**config.mk**
```make
export PLATFORM = asap7
export DESIGN_NAME = onehot_enc4
export DESIGN_NICKNAME = d
export VERILOG_FILES = /design/src/rtl/onehot_enc4.sv
export SDC_FILE = /design/constraint.sdc
export NUM_CORES = 1
export LEC_CHECK = 0
export BUFFER_PORTS_ARGS = -buffer_cell BUFx4_ASAP7_75t_R
export CORE_MARGIN = 1
export CORE_UTILIZATION = 50
export CORNER = BC
export DETAILED_ROUTE_END_ITERATION = 8
export PLACE_DENSITY = 0.71
export SYNTH_ARGS = -nofsm -noshare
export SYNTH_HDL_FRONTEND = slang
export SYNTH_SLANG_ARGS = --single-unit
```
**constraint.sdc**
```tcl
# times in ps, capacitances in fF
create_clock -name clk -period 290 [get_ports clk]
set_clock_uncertainty 20 [all_clocks]
set_input_delay 14.5 -clock clk [delete_from_list [all_inputs] [get_ports clk]]
set_output_delay 14.5 -clock clk [all_outputs]
set_load 0.5 [all_outputs]
```
**src/rtl/onehot_enc4.sv**
```systemverilog
// ---------------------------------------------------------------------------
// onehot_enc4
//
// Purpose:
//   This block encodes a 4-bit one-hot code into a 2-bit binary index.
//   Each result goes into a 2-entry FIFO with a ready/valid handshake on
//   both sides. A code that is not one-hot is still encoded: the index is
//   taken from the highest set bit, or 0 when no bit is set. Such a result
//   is flagged with out_err, and a saturating 8-bit counter tallies it.
//
// Ports:
//   clk        in   1  rising-edge clock for all state
//   rst        in   1  asynchronous active-high reset
//   in_valid   in   1  upstream presents in_code this cycle
//   in_ready   out  1  block accepts in_code this cycle
//   in_code    in   4  one-hot code to encode (bit i set -> index i)
//   out_valid  out  1  out_code/out_err hold a buffered result
//   out_ready  in   1  downstream consumes the head result this cycle
//   out_code   out  2  binary index of the head result
//   out_err    out  1  head result came from a non-one-hot code
//   err_count  out  8  saturating count of accepted non-one-hot codes
//   clr_err    in   1  synchronous clear of err_count
// ---------------------------------------------------------------------------
module onehot_enc4 (
   input  logic       clk,
   input  logic       rst,
   input  logic       in_valid,
   output logic       in_ready,
   input  logic [3:0] in_code,
   output logic       out_valid,
   input  logic       out_ready,
   output logic [1:0] out_code,
   output logic       out_err,
   output logic [7:0] err_count,
   input  logic       clr_err
);

   // Occupancy states of the result FIFO
   localparam logic [1:0] EMPTY = 2'd0;
   localparam logic [1:0] ONE   = 2'd1;
   localparam logic [1:0] FULL  = 2'd2;

   // Encoded result is {err, index}
   function automatic logic [2:0] encode(input logic [3:0] code);
      logic [1:0] idx;
      logic       err;
      // The index always comes from the highest set bit. For a valid
      // one-hot code this is the one and only set bit.
      if (code[3])
         idx = 2'd3;
      else if (code[2])
         idx = 2'd2;
      else if (code[1])
         idx = 2'd1;
      else
         idx = 2'd0;
      case (code)
         4'b0001, 4'b0010, 4'b0100, 4'b1000: err = 1'b0;
         default:                            err = 1'b1;
      endcase
      return {err, idx};
   endfunction

   function automatic logic [7:0] sat_inc(input logic [7:0] v);
      return (v == 8'hFF) ? v : v + 8'd1;
   endfunction

   logic [1:0] state;
   logic [2:0] enc_p0;
   logic [2:0] head_p1;
   logic [2:0] tail_p1;
   logic       accept;
   logic       pop;

   // ---- stage p0: handshake decode and combinational encode ----
   assign in_ready  = (state != FULL) && !rst;
   assign out_valid = (state != EMPTY);
   assign accept    = in_valid && in_ready;
   assign pop       = out_valid && out_ready;
   assign enc_p0    = encode(in_code);

   // ---- stage p1: FIFO storage, head is always slot head_p1 ----
   always_ff @(posedge clk or posedge rst) begin
      if (rst) begin
         state   <= EMPTY;
         head_p1 <= '0;
         tail_p1 <= '0;
      end else begin
         case (state)
            EMPTY: begin
               if (accept) begin
                  head_p1 <= enc_p0;
                  state   <= ONE;
               end
            end
            ONE: begin
               if (accept && pop) begin
                  // The old head leaves while the new entry takes its place.
                  head_p1 <= enc_p0;
               end else if (accept) begin
                  tail_p1 <= enc_p0;
                  state   <= FULL;
               end else if (pop) begin
                  head_p1 <= '0;
                  state   <= EMPTY;
               end
            end
            FULL: begin
               // in_ready is low here, so only a pop can happen.
               if (pop) begin
                  head_p1 <= tail_p1;
                  tail_p1 <= '0;
                  state   <= ONE;
               end
            end
            default: begin
               state <= EMPTY;
            end
         endcase
      end
   end

   // The clear and an erroneous accept can land on the same edge. In that
   // case the clear comes first and the new error is counted on top of it.
   always_ff @(posedge clk or posedge rst) begin
      if (rst) begin
         err_count <= '0;
      end else if (clr_err) begin
         err_count <= (accept && enc_p0[2]) ? 8'd1 : 8'd0;
      end else if (accept && enc_p0[2]) begin
         err_count <= sat_inc(err_count);
      end
   end

   // ---- output: outputs are forced to zero when no result is held ----
   assign out_code = out_valid ? head_p1[1:0] : 2'b00;
   assign out_err  = out_valid ? head_p1[2]   : 1'b0;

endmodule

```
-- Word-level counts from Yosys, hierarchy flattened
Cells that the tools add are included.
Widths: inputs -> output; s select.
- bits in read-only memories: 0
- bits in latches: 0
- memories kept: 0
- bits in writable memories: 0
- flip-flop bits (word level): 16
- output and inout port bits: 13
- multipliers: 0
- order comparisons: 0
- eq/ne operators: 16
- multiplexer cells: 24
- bitwise gates (word level): 0
- shift operators: 0
- add/sub/neg operators: 1
- div/mod/pow operators: 0
- reduce and logical (&&, ||, !) cells: 16
- operators by type and width (kind ; number):
    $mux 8 ; 3
    $mux 3 ; 6
    $mux 2 ; 8
    $ne 2x2->1 const B ; 6
    $ne 3x3->1 const B ; 3
    $pmux 3 s3 ; 1
    $add 8x1->8 const B ; 1
    $eq 8x8->1 const B ; 1
    $reduce_and 4->1 ; 2
    $pmux 2 s3 ; 1
    $pmux 3 s2 ; 1
    $reduce_bool 2->1 ; 3
    $logic_and 1x1->1 ; 5
    $reduce_and 5->1 ; 1
    $eq 4x1->1 const B ; 1
    $eq 4x2->1 const B ; 1
    $eq 4x3->1 const B ; 1
    $eq 4x4->1 const B ; 1
    $mux 1 ; 4
    $reduce_or 4->1 ; 1
    $reduce_bool 3->1 ; 1
    $eq 2x1->1 const B ; 1
    $eq 2x2->1 const B ; 1
    $logic_not 2->1 ; 1
    other kinds (2) ; 2

-- Logic depth before layout (Yosys ltp)
Gate-level depths: netlist (run 1).
- depth in word-level cells: 6
- depth in mapped cells: 7

-- Least setup slack after synthesis (run 1)
Ideal clock, no wire load.
- path kind: register to register
- start point: register err_count[0]
- end point: register err_count[3]
- setup slack: 80.4 ps
- data required time: 255.2 ps
- arrival time: 174.8 ps
- stages on the path, launching flop included: 7
- library setup time: 14.8 ps
- cells stage by stage: DFFASRHQNx1 BUFx6f OR4x1 OR4x1 OR2x6 NAND2x1 OA211x2
- longest elaborated chain between the ends: 4
- elaborated cells on any way between the ends: 7
- ends and longest elaborated chain (element ; RTL line ; RTL):
    from (decl) ; 34 ; output logic [7:0] err_count,
    from (signal assigned) ; 129 ; err_count <= (accept && enc_p0[2]) ? 8'd1 : 8'd0;
    from (signal assigned) ; 131 ; err_count <= sat_inc(err_count);
    $add 8x1->8 ; 65 ; return (v == 8'hFF) ? v : v + 8'd1;
    $mux 8 ; 65 ;
    $mux 8 ; 130 ; end else if (accept && enc_p0[2]) begin
    $mux 8 ; 128 ; end else if (clr_err) begin
Parallel ways exist; a longest one is shown, timed or not. The select of a mux whose other input is x is not followed.
A chain may end at the register's enable or synchronous reset.

-- Worst setup path in the final report (run 1)
- start point: register state[0]
- end point: register err_count[2]
- longest elaborated chain between the ends: 6
- ends and longest elaborated chain (element ; RTL line ; RTL):
    from (decl) ; 68 ; logic [1:0] state;
    from (signal assigned) ; 85 ; state <= EMPTY;
    from (signal assigned) ; 93 ; state <= ONE;
    from (signal assigned) ; 102 ; state <= FULL;
    $ne 2x2->1 ; 76 ; assign in_ready = (state != FULL) && !rst;
    $logic_and 1x1->1 ; 76 ;
    $logic_and 1x1->1 ; 78 ; assign accept = in_valid && in_ready;
    $logic_and 1x1->1 ; 130 ;
    $reduce_bool 2->1 (no line) ; - ;
    $reduce_and 2->1 (no line) ; - ;
Every way passes these cells.

==> results.tsv, run 1 <==
stage	metric	value	unit
yosys	largest family of logic cells by synthesized area	simple AND/OR/NAND/NOR gates	
cells_and_area	final cell count without fillers	207	
power	PD cells	11900	nW/um2
grt	first-pass GRT wire length	495	um
clock_network	post_cts resized	0	
sta	post-route minimum period	233	ps
sta	Max Fclk	4300	MHz
yosys	sequential share of the synthesized area	0.389	
yosys	synthesized-area fraction occupied by adder cells	0	
floorplanning	Core ar.	29.7	um2
clock_network	CTS root buf	BUFx2	
yosys	Syn Area/Cell	0.127	um2
yosys	XOR/XNOR Fraction of Synth Area	0.0103	
yosys	Synthesis Warnings	1	
route	vias post-DR	1246	
cells_and_area	fillcell total	181	
yosys	Cells after Synth	123	
cells_and_area	most frequent cells in the layout	INVx1, BUFx4, DFFASRHQNx1, TIEHIx1, NOR2x1	
floorplanning	row cnt	20	
cells_and_area	most common cell after layout, fill and taps aside	INVx1	
critical_path	CP Class	flip-flop to flip-flop	
grt	GR peak layer	M2	
critical_path	Worst Path Max Fanout	9	
floorplanning	Chip Width	7.59	um
critical_path	crit path DAT	233	ps
clock_network	setup bufs post-CTS	0	
sta	RSZ-0062 raised after global routing	no	
cells_and_area	Area Growth Syn to Fin	29.3	%
route	length of routed wiring on M2	105	um
grt	largest net degree at the start of global routing	19	
clock_network	Post-CTS Hold Buffers	7	
clock_network	CTS buffer count	3	
sta	Final Max Tran Viols	0	
power	Total Power	0.241	mW
cells_and_area	n_diodes	0	
grt	global routing usage on M2	0.144	
grt	GR Util M4	0.0207	
yosys	complex-gate fraction of the synthesized area	0.205	
sta	final setup fails	0	
yosys	distinct cell type count after synthesis	28	
yosys	post-synthesis simple-gate area fraction	0.307	
floorplanning	Initial Util	0.525	
route	Vias/cell	6.02	
clock_network	clk buf depth	2	
yosys	register bit total from synthesis	16	
power	leakage	10.2	nW
clock_network	CTS tree	done	
route	M3 wire length	142	um
yosys	Mapped Area	15.6	um2
floorplanning	Die Area	57.5	um2
sta	final period utilization	0.802	
clock_network	Clk pin slew, worst setup/hold paths	21	ps
route	Routed Antenna Nets	0	
placed_design	Final HPWL DP	229	um
grt	vias in the first global route	1198	
route	first-iteration detailed-routing DRC count	39	
cells_and_area	Nets	177	
critical_path	critical path endpoint category	flip-flop	
clock_network	worst-skew pair later-pin latency	32	ps
sta	Setup TNS	0	ps
clock_network	H-tree Lvls	1	
route	routed length per placed instance	1.41	um
critical_path	WP data required	290	ps
sta	Final Hold Fails	0	
route	routed wire length	291	um
placed_design	Routability Congestion	0.516	
placed_design	I/O Buffers	21	
run	maxcap violations	0	
grt	M3 usage	0.131	
placed_design	dpl cells	196	
grt	gr usage total	0.0647	
power	peak supply drop	6.44	mV
floorplanning	Die H	7.59	um
worst_hold_path	HP Class	input pin to flip-flop	
clock_network	clk sinks	16	
route	DRC	0	
sta	Slew headroom	0.831	
grt	GR Overflow Total	0	
cells_and_area	Finished Cell Area	20.2	um2
outcome	status	completed	
sta	Worst-Margin Slew	53.9	ps
cells_and_area	layout cell share with drive strength beyond 1	0.311	
route	drt first pass iters	3	
route	M4 Wirelength	34	um
floorplanning	# IOs	22	
placed_design	post-placement cell area	19.3	um2
critical_path	CP Launch Type	flip-flop	
## critical path, cell delays in order (launching register included)
cell	delay, ps
DFFASRHQNx1	64
INVx1	23
OA211x2	28
AND4x1	39
AND5x1	32
AO21x2	13
## power breakdown
part	total, mW	switching, mW	internal, mW
registers	0.100	0.0144	0.0859
logic	0.0842	0.0389	0.0453
clock network	0.0563	0.0268	0.0295
## synthesized netlist by cell type
master	instances	area, um2
OR5x1	2	0.233
OR3x1	2	0.175
OA21x2	3	0.306
OAI22x1	1	0.146
OR2x6	1	0.175
INVx1	22	0.962
OR2x2	4	0.350
OAI21x1	2	0.233
AND4x1	3	0.306
AO32x1	3	0.350
BUFx2	2	0.146
NOR2x1	15	1.31
BUFx3	1	0.0875
AO211x2	1	0.233
OA211x2	2	0.233
DFFASRHQNx1	16	6.07
AND2x2	4	0.350
XNOR2x2	1	0.160
OR4x1	6	0.612
AO21x2	2	0.204
BUFx6f	1	0.146
AND3x1	10	0.875
TIEHIx1	1	0.0437
AND5x1	2	0.233
AO31x2	1	0.233
AO221x1	2	0.292
NAND2x1	2	0.175
AO21x1	11	0.962
## stage by stage
step,utilization,hold slack (ps),worst slack [ps]
final,0.678,5.62,57.3
after global routing,0.678,5.91,52.8
after CTS,0.678,5.66,58.4
after detailed placement,0.648,13.1,61.7
after global placement,0.648,12.9,65.1
after floorplan,-,4.14,80.4
## routing by layer
layer,vias up,share of wire
M3,81,0.49
M7,-,0
M1,498,-
M6,0,0
M5,0,0.027
M4,13,0.12
M2,654,0.36
## flip-flops by register name, summed over array words and instances, names as in the netlist
| name | count |
|---|---|
| tail_p1 | 3 |
| state | 2 |
| err_count | 8 |
| head_p1 | 3 |
## logic make-up after synthesis
| group | after synthesis |
|---|---|
| AO/OA/AOI/OAI | 28 |
| XOR/XNOR | 1 |
| flip-flops | 16 |
| AND/OR/NAND/NOR | 51 |
| other | 1 |
| buffers and inverters | 26 |
## final cells by class
| type | count | area (um2) | share of cell area |
|---|---|---|---|
| inverter | 22 | 0.962 | 0.0477 |
| timing repair buffer | 29 | 2.74 | 0.136 |
| multi-input combinational | 80 | 8.15 | 0.404 |
| tie | 16 | 0.700 | 0.0347 |
| sequential | 16 | 6.07 | 0.301 |
| clock buffer | 4 | 0.394 | 0.0195 |
| tap | 40 | 1.17 | 0.0578 |
## final timing paths
check | startpoint | to | slack, ps | cells after the start
worst max-delay path | state[0] | err_count[2] | 57 | 5
max in group asynchronous | rst | head_p1[2] | 226 | 5
worst min-delay path | in_code[3] | tail_p1[0] | 6 | 4
min in group asynchronous | rst | state[1] | 11 | 5
worst min register to register | tail_p1[1] | tail_p1[1] | 30 | 2
worst max register to register | state[0] | err_count[2] | 57 | 5
Note: power is estimated with default switching activity, not from simulation.
==> run 2, diff against run 1 <==
--- a/config.mk
+++ b/config.mk
@@ -5,12 +5,13 @@
 export SDC_FILE = /design/constraint.sdc
 export NUM_CORES = 1
 export LEC_CHECK = 0
+export ABC_AREA = 1
 export BUFFER_PORTS_ARGS = -buffer_cell BUFx4_ASAP7_75t_R
 export CORE_MARGIN = 1
 export CORE_UTILIZATION = 50
 export CORNER = BC
 export DETAILED_ROUTE_END_ITERATION = 8
-export PLACE_DENSITY = 0.71
+export PLACE_DENSITY = 0.7
 export SYNTH_ARGS = -nofsm -noshare
 export SYNTH_HDL_FRONTEND = slang
 export SYNTH_SLANG_ARGS = --single-unit
==> constraint.sdc (replaced) <==
# times in ps, capacitances in fF
create_clock -name clk -period 230 [get_ports clk]
set_clock_uncertainty 20 [all_clocks]
set_input_delay 11.5 -clock clk [delete_from_list [all_inputs] [get_ports clk]]
set_output_delay 11.5 -clock clk [all_outputs]
set_load 0.5 [all_outputs]
==> results.tsv, run 2 <==
stage	metric	value	unit
outcome	status	completed	
critical_path	flop-to-flop setup slack	21	ps
clock_network	worst-skew pair later-pin latency	32	ps
power	leakage	11.9	nW
critical_path	crit path DAT	208	ps
critical_path	Worst Path Max Fanout	5	
sta	Final Hold Fails	0	
route	Vias/cell	5.40	
critical_path	WP data required	229	ps
placed_design	Final HPWL DP	255	um
grt	gr usage total	0.0647	
cells_and_area	layout cell share with drive strength beyond 1	0.288	
sta	Setup TNS	0	ps
yosys	Synthesis Warnings	1	
route	routed length per placed instance	1.30	um
cells_and_area	most common cell after layout, fill and taps aside	NAND2x1	
clock_network	H-tree Lvls	1	
sta	final setup fails	0	
run	maxcap violations	0	
sta	Max Fclk	4790	MHz
route	Routed Antenna Nets	0	
worst_hold_path	Hold EP	tail_p1[0]	
clock_network	clk buf depth	2	
floorplanning	Core ar.	33.7	um2
sta	post-route minimum period	209	ps
yosys	sequential share of the synthesized area	0.339	
sta	Slew headroom	0.824	
cells_and_area	Nets	209	
floorplanning	Chip Width	7.98	um
critical_path	FF-to-FF path depth	8	
yosys	Cells after Synth	143	
clock_network	CTS root buf	BUFx2	
sta	Worst-Margin Slew	56.3	ps
placed_design	pre-CTS WS	24.6	ps
yosys	most common cell in the synthesized netlist	NAND2x1	
yosys	FFs w/ async S/R, synth	1.00	
critical_path	reg2reg end	err_count[0]	
worst_hold_path	Hold Path Cell Cnt	5	
yosys	Mapped Area	17.9	um2
power	peak supply drop	5.38	mV
worst_hold_path	HP Class	input pin to flip-flop	
cells_and_area	max reg flops	8	
sta	setup ws final	21.1	ps
floorplanning	Die Area	63.7	um2
grt	GR Overflow Total	0	
power	PD cells	17300	nW/um2
cells_and_area	n_diodes	0	
cells_and_area	most frequent cells in the layout	NAND2x1, INVx1, BUFx4, NOR2x1, BUFx2	
grt	first-pass GRT wire length	552	um
route	first-iteration detailed-routing DRC count	19	
floorplanning	# IOs	22	
grt	largest net degree at the start of global routing	17	
cells_and_area	Finished Cell Area	23.3	um2
floorplanning	row cnt	21	
clock_network	CTS buffer count	3	
floorplanning	Initial Util	0.531	
yosys	register bit total from synthesis	16	
cells_and_area	Area Growth Syn to Fin	30.2	%
power	Total Power	0.403	mW
route	routed wire length	313	um
grt	vias in the first global route	1277	
floorplanning	Die H	7.98	um
clock_network	Clk pin slew, worst setup/hold paths	21	ps
route	drt first pass iters	2	
critical_path	critical path endpoint category	flip-flop	
clock_network	CTS tree	done	
yosys	synth cell count leaders	NAND2x1, INVx1, NOR2x1	
yosys	Syn Area/Cell	0.125	um2
critical_path	FF-to-FF Start	state[1]	
critical_path	CP Class	flip-flop to flip-flop	
route	vias post-DR	1297	
sta	Final Max Tran Viols	0	
placed_design	I/O Buffers	21	
sta	final period utilization	0.908	
yosys	distinct cell type count after synthesis	23	
yosys	dominant cells by area after synthesis	DFFASRHQNx1, NAND2x1, NOR2x1	
cells_and_area	Largest regs	err_count x8, head_p1 x3, tail_p1 x3	
placed_design	Routability Congestion	0.494	
yosys	area share of the largest cell type after synthesis	0.339	
clock_network	post_cts resized	0	
cells_and_area	Top reg by flops	err_count	
critical_path	CP Launch Type	flip-flop	
sta	RSZ-0062 raised after global routing	no	
clock_network	clk sinks	16	
yosys	Most used DFF post-synth	DFFASRHQNx1	
route	DRC	0	
yosys	area leader, netlist	DFFASRHQNx1	
worst_hold_path	hold path start	in_code[1]	
placed_design	post-placement cell area	22.0	um2
-- run 2: layer usage --
metal / track usage / routed length (um) / vias to the layer above / share of wire
M1: - / - / 541 / -
M2: 0.151 / 134 / 693 / 0.43
M3: 0.125 / 145 / 51 / 0.46
M4: 0.0190 / 23 / 12 / 0.073
M5: 0.0219 / 9 / 0 / 0.029
M6: 0 / 0 / 0 / 0
M7: 0 / 0 / - / 0
-- run 2: worst max path at each step --
stage                   end  slack, ps          from  cells after the start
2_1_floorplan  err_count[0]         32  err_count[0]                      6
3_3_place_gp   err_count[4]         26      state[1]                      8
3_5_place_dp   err_count[0]         25      state[1]                      8
4_1_cts        err_count[2]         21      state[1]                      8
5_1_grt        err_count[1]         12      state[1]                      8
6_report       err_count[0]         21      state[1]                      8
-- run 2: report_power, final --
part	switching [mW]	internal [mW]	total (mW)
clock	0.0330	0.0179	0.0509
combinational	0.113	0.104	0.217
sequential	0.0193	0.116	0.136
total	0.166	0.238	0.403
-- run 2: critical path, stage by stage (launching register included) --
cell	delay, ps
DFFASRHQNx1	55
INVx5	8
AOI21x1	19
NAND2x2	14
INVx3	9
OAI21x1	17
OAI21x1	29
NAND2x1	11
NAND2x1	11
-- run 2: through the flow --
step / hold slack (ps) / util / cells
finish: 3.28 / 0.691 / 240
detailed placement: 5.35 / 0.655 / 223
floorplan: -14.5 / - / 158
CTS: 3.16 / 0.691 / 240
global route: 3.50 / 0.691 / 240
global placement: 5.10 / 0.655 / 223
-- run 2: layout make-up --
| class | count | area, um2 |
|---|---|---|
| well taps | 42 | 1.22 |
| multi-input cells | 100 | 10.4 |
| flip-flops and latches | 16 | 6.07 |
| tie cells | 16 | 0.700 |
| clock buffers | 3 | 0.219 |
| repair buffers | 39 | 3.51 |
| fillers | 194 | 10.4 |
| inverters | 24 | 1.14 |
-- run 2: timing repair --
action | in CTS | in global routing
hold buffers | 14 | 0
endpoints found under the hold margin | 32 | 0
setup buffers | 0 | 0
endpoints found under the setup margin | 0 | 0
-- run 2: cells by family (layout without fill, tap and decap cells) --
family / after synthesis / after routing / share of synthesized area
adders and majority gates: 1 / 1 / 0.00733
xor gates and xnor gates: 6 / 6 / 0.0538
AOI/OAI and AO/OA: 25 / 25 / 0.161
other: 1 / 16 / 0.00244
buffers and inverters: 26 / 66 / 0.0758
and+or+nand+nor: 68 / 68 / 0.360
DFF: 16 / 16 / 0.339
==> run 3, diff against run 2 <==
--- a/config.mk
+++ b/config.mk
@@ -5,13 +5,12 @@
 export SDC_FILE = /design/constraint.sdc
 export NUM_CORES = 1
 export LEC_CHECK = 0
-export ABC_AREA = 1
 export BUFFER_PORTS_ARGS = -buffer_cell BUFx4_ASAP7_75t_R
 export CORE_MARGIN = 1
 export CORE_UTILIZATION = 50
 export CORNER = BC
 export DETAILED_ROUTE_END_ITERATION = 8
-export PLACE_DENSITY = 0.7
+export PLACE_DENSITY = 0.71
 export SYNTH_ARGS = -nofsm -noshare
 export SYNTH_HDL_FRONTEND = slang
 export SYNTH_SLANG_ARGS = --single-unit
==> results.tsv, run 3 (synthesized netlist as in run 1, its figures left out) <==
stage	metric	value	unit
outcome	status	completed	
floorplanning	Die H	7.59	um
route	first-iteration detailed-routing DRC count	14	
clock_network	CTS tree	done	
clock_network	clk buf depth	2	
route	Routed Antenna Nets	0	
cells_and_area	Largest regs	err_count x8, head_p1 x3, tail_p1 x3	
clock_network	worst-skew pair later-pin latency	33	ps
sta	post-route minimum period	212	ps
cells_and_area	Nets	182	
route	routed length per placed instance	1.38	um
sta	Worst-Margin Slew	42.8	ps
power	Comb pwr share	0.372	
run	maxcap violations	0	
route	drt first pass iters	3	
critical_path	Worst Path Max Fanout	6	
clock_network	setup bufs post-CTS	0	
worst_hold_path	HP Class	input pin to flip-flop	
clock_network	Clk pin slew, worst setup/hold paths	22	ps
clock_network	Post-CTS Hold Buffers	7	
sta	Slew headroom	0.866	
cells_and_area	fillcell total	162	
power	Sw Ratio	0.330	
cells_and_area	layout cell share with drive strength beyond 1	0.331	
cells_and_area	most frequent cells in the layout	INVx1, BUFx4, DFFASRHQNx1, TIEHIx1, NOR2x1	
route	routed wire length	292	um
critical_path	critical path endpoint category	flip-flop	
route	vias post-DR	1249	
power	cell internal power dissipation	0.206	mW
power	peak supply drop	8.05	mV
sta	Final Max Tran Viols	0	
power	Total Power	0.308	mW
power	Clk pwr share	0.233	
power	part of the power in registers	0.395	
route	DRC	0	
grt	largest net degree at the start of global routing	19	
grt	gr usage total	0.0657	
cells_and_area	Finished Cell Area	20.6	um2
sta	Final Hold Fails	0	
critical_path	crit path DAT	212	ps
critical_path	FF-to-FF Start	state[1]	
floorplanning	Die Area	57.5	um2
clock_network	H-tree Lvls	1	
critical_path	reg2reg end	err_count[5]	
power	switching pwr	0.102	mW
critical_path	flop-to-flop setup slack	18	ps
sta	final setup fails	0	
critical_path	CP Class	flip-flop to flip-flop	
grt	GR Overflow Total	0	
power	leakage	10.7	nW
worst_hold_path	Hold EP	err_count[7]	
cells_and_area	Top reg by flops	err_count	
clock_network	CTS buffer count	3	
placed_design	I/O Buffers	21	
sta	Setup TNS	0	ps
cells_and_area	Area Growth Syn to Fin	32.1	%
floorplanning	Core ar.	29.7	um2
floorplanning	# IOs	22	
placed_design	dpl cells	201	
cells_and_area	max reg flops	8	
worst_hold_path	Hold Path Cell Cnt	4	
floorplanning	Chip Width	7.59	um
clock_network	CTS root buf	BUFx2	
critical_path	FF-to-FF path depth	5	
critical_path	CP Launch Type	flip-flop	
power	PD cells	14900	nW/um2
grt	vias in the first global route	1154	
cells_and_area	most common cell after layout, fill and taps aside	INVx1	
route	Vias/cell	5.89	
placed_design	post-placement cell area	19.7	um2
cells_and_area	n_diodes	0	
critical_path	WP data required	229	ps
placed_design	Routability Congestion	0.476	
sta	final period utilization	0.923	
sta	Max Fclk	4710	MHz
placed_design	Final HPWL DP	224	um
clock_network	clk sinks	16	
floorplanning	row cnt	20	
cells_and_area	final cell count without fillers	212	
grt	first-pass GRT wire length	495	um
worst_hold_path	hold path start	clr_err	
clock_network	post_cts resized	0	
floorplanning	Initial Util	0.525	
sta	RSZ-0062 raised after global routing	no	
==> run 3: critical path: stages (launching register included) <==
cell and delay [ps]:
DFFASRHQNx1 56, INVx1 14, AO211x2 22, OR4x1 40, OR5x1 39, OAI21x1 7
==> run 3: worst max path at each step <==
| stage | from | slack, ps | end | cells past startpoint |
|---|---|---|---|---|
| after floorplan | err_count[0] | 20 | err_count[3] | 6 |
| after global placement | err_count[3] | 21 | err_count[3] | 5 |
| after detailed placement | err_count[3] | 20 | err_count[3] | 5 |
| after CTS | err_count[3] | 18 | err_count[3] | 5 |
| after global routing | err_count[3] | 14 | err_count[6] | 5 |
| final | state[1] | 18 | err_count[5] | 5 |
==> run 3: metal layers <==
layer | global-route usage | vias to the layer above | share of wire | wire length, um
M5 | 0.0233 | 0 | 0.038 | 11
M2 | 0.150 | 662 | 0.38 | 112
M1 | - | 508 | - | -
M7 | 0 | - | 0 | 0
M4 | 0.0228 | 14 | 0.096 | 28
M3 | 0.127 | 65 | 0.48 | 140
M6 | 0 | 0 | 0 | 0
==> run 3: layout make-up <==
class	instances	area (um2)	area share
Multi-Input combinational cell	80	8.15	0.395
Sequential cell	16	6.07	0.294
Timing Repair Buffer	34	3.18	0.154
Tap cell	40	1.17	0.0566
Inverter	22	0.962	0.0467
Tie cell	16	0.700	0.0339
Clock buffer	4	0.394	0.0191
==> run 3: power groups by stage <==
stage / logic, mW / registers, mW / clock network, mW
2_1_floorplan: 0.0847 / 0.122 / 0
3_3_place_gp: 0.112 / 0.124 / 0
3_5_place_dp: 0.112 / 0.124 / 0
4_1_cts: 0.115 / 0.122 / 0.0721
5_1_grt: 0.121 / 0.123 / 0.0747
6_report: 0.114 / 0.122 / 0.0716
==> run 3: through the flow <==
| step | utilization | hold WS, ps | setup slack [ps] |
|---|---|---|---|
| after floorplan | - | 1.14 | 20.4 |
| after global placement | 0.663 | 9.92 | 21.2 |
| after detailed placement | 0.663 | 10.3 | 19.7 |
| after CTS | 0.693 | 0.794 | 18.2 |
| after global routing | 0.693 | 1.30 | 14.4 |
| final | 0.693 | 1.07 | 17.8 |
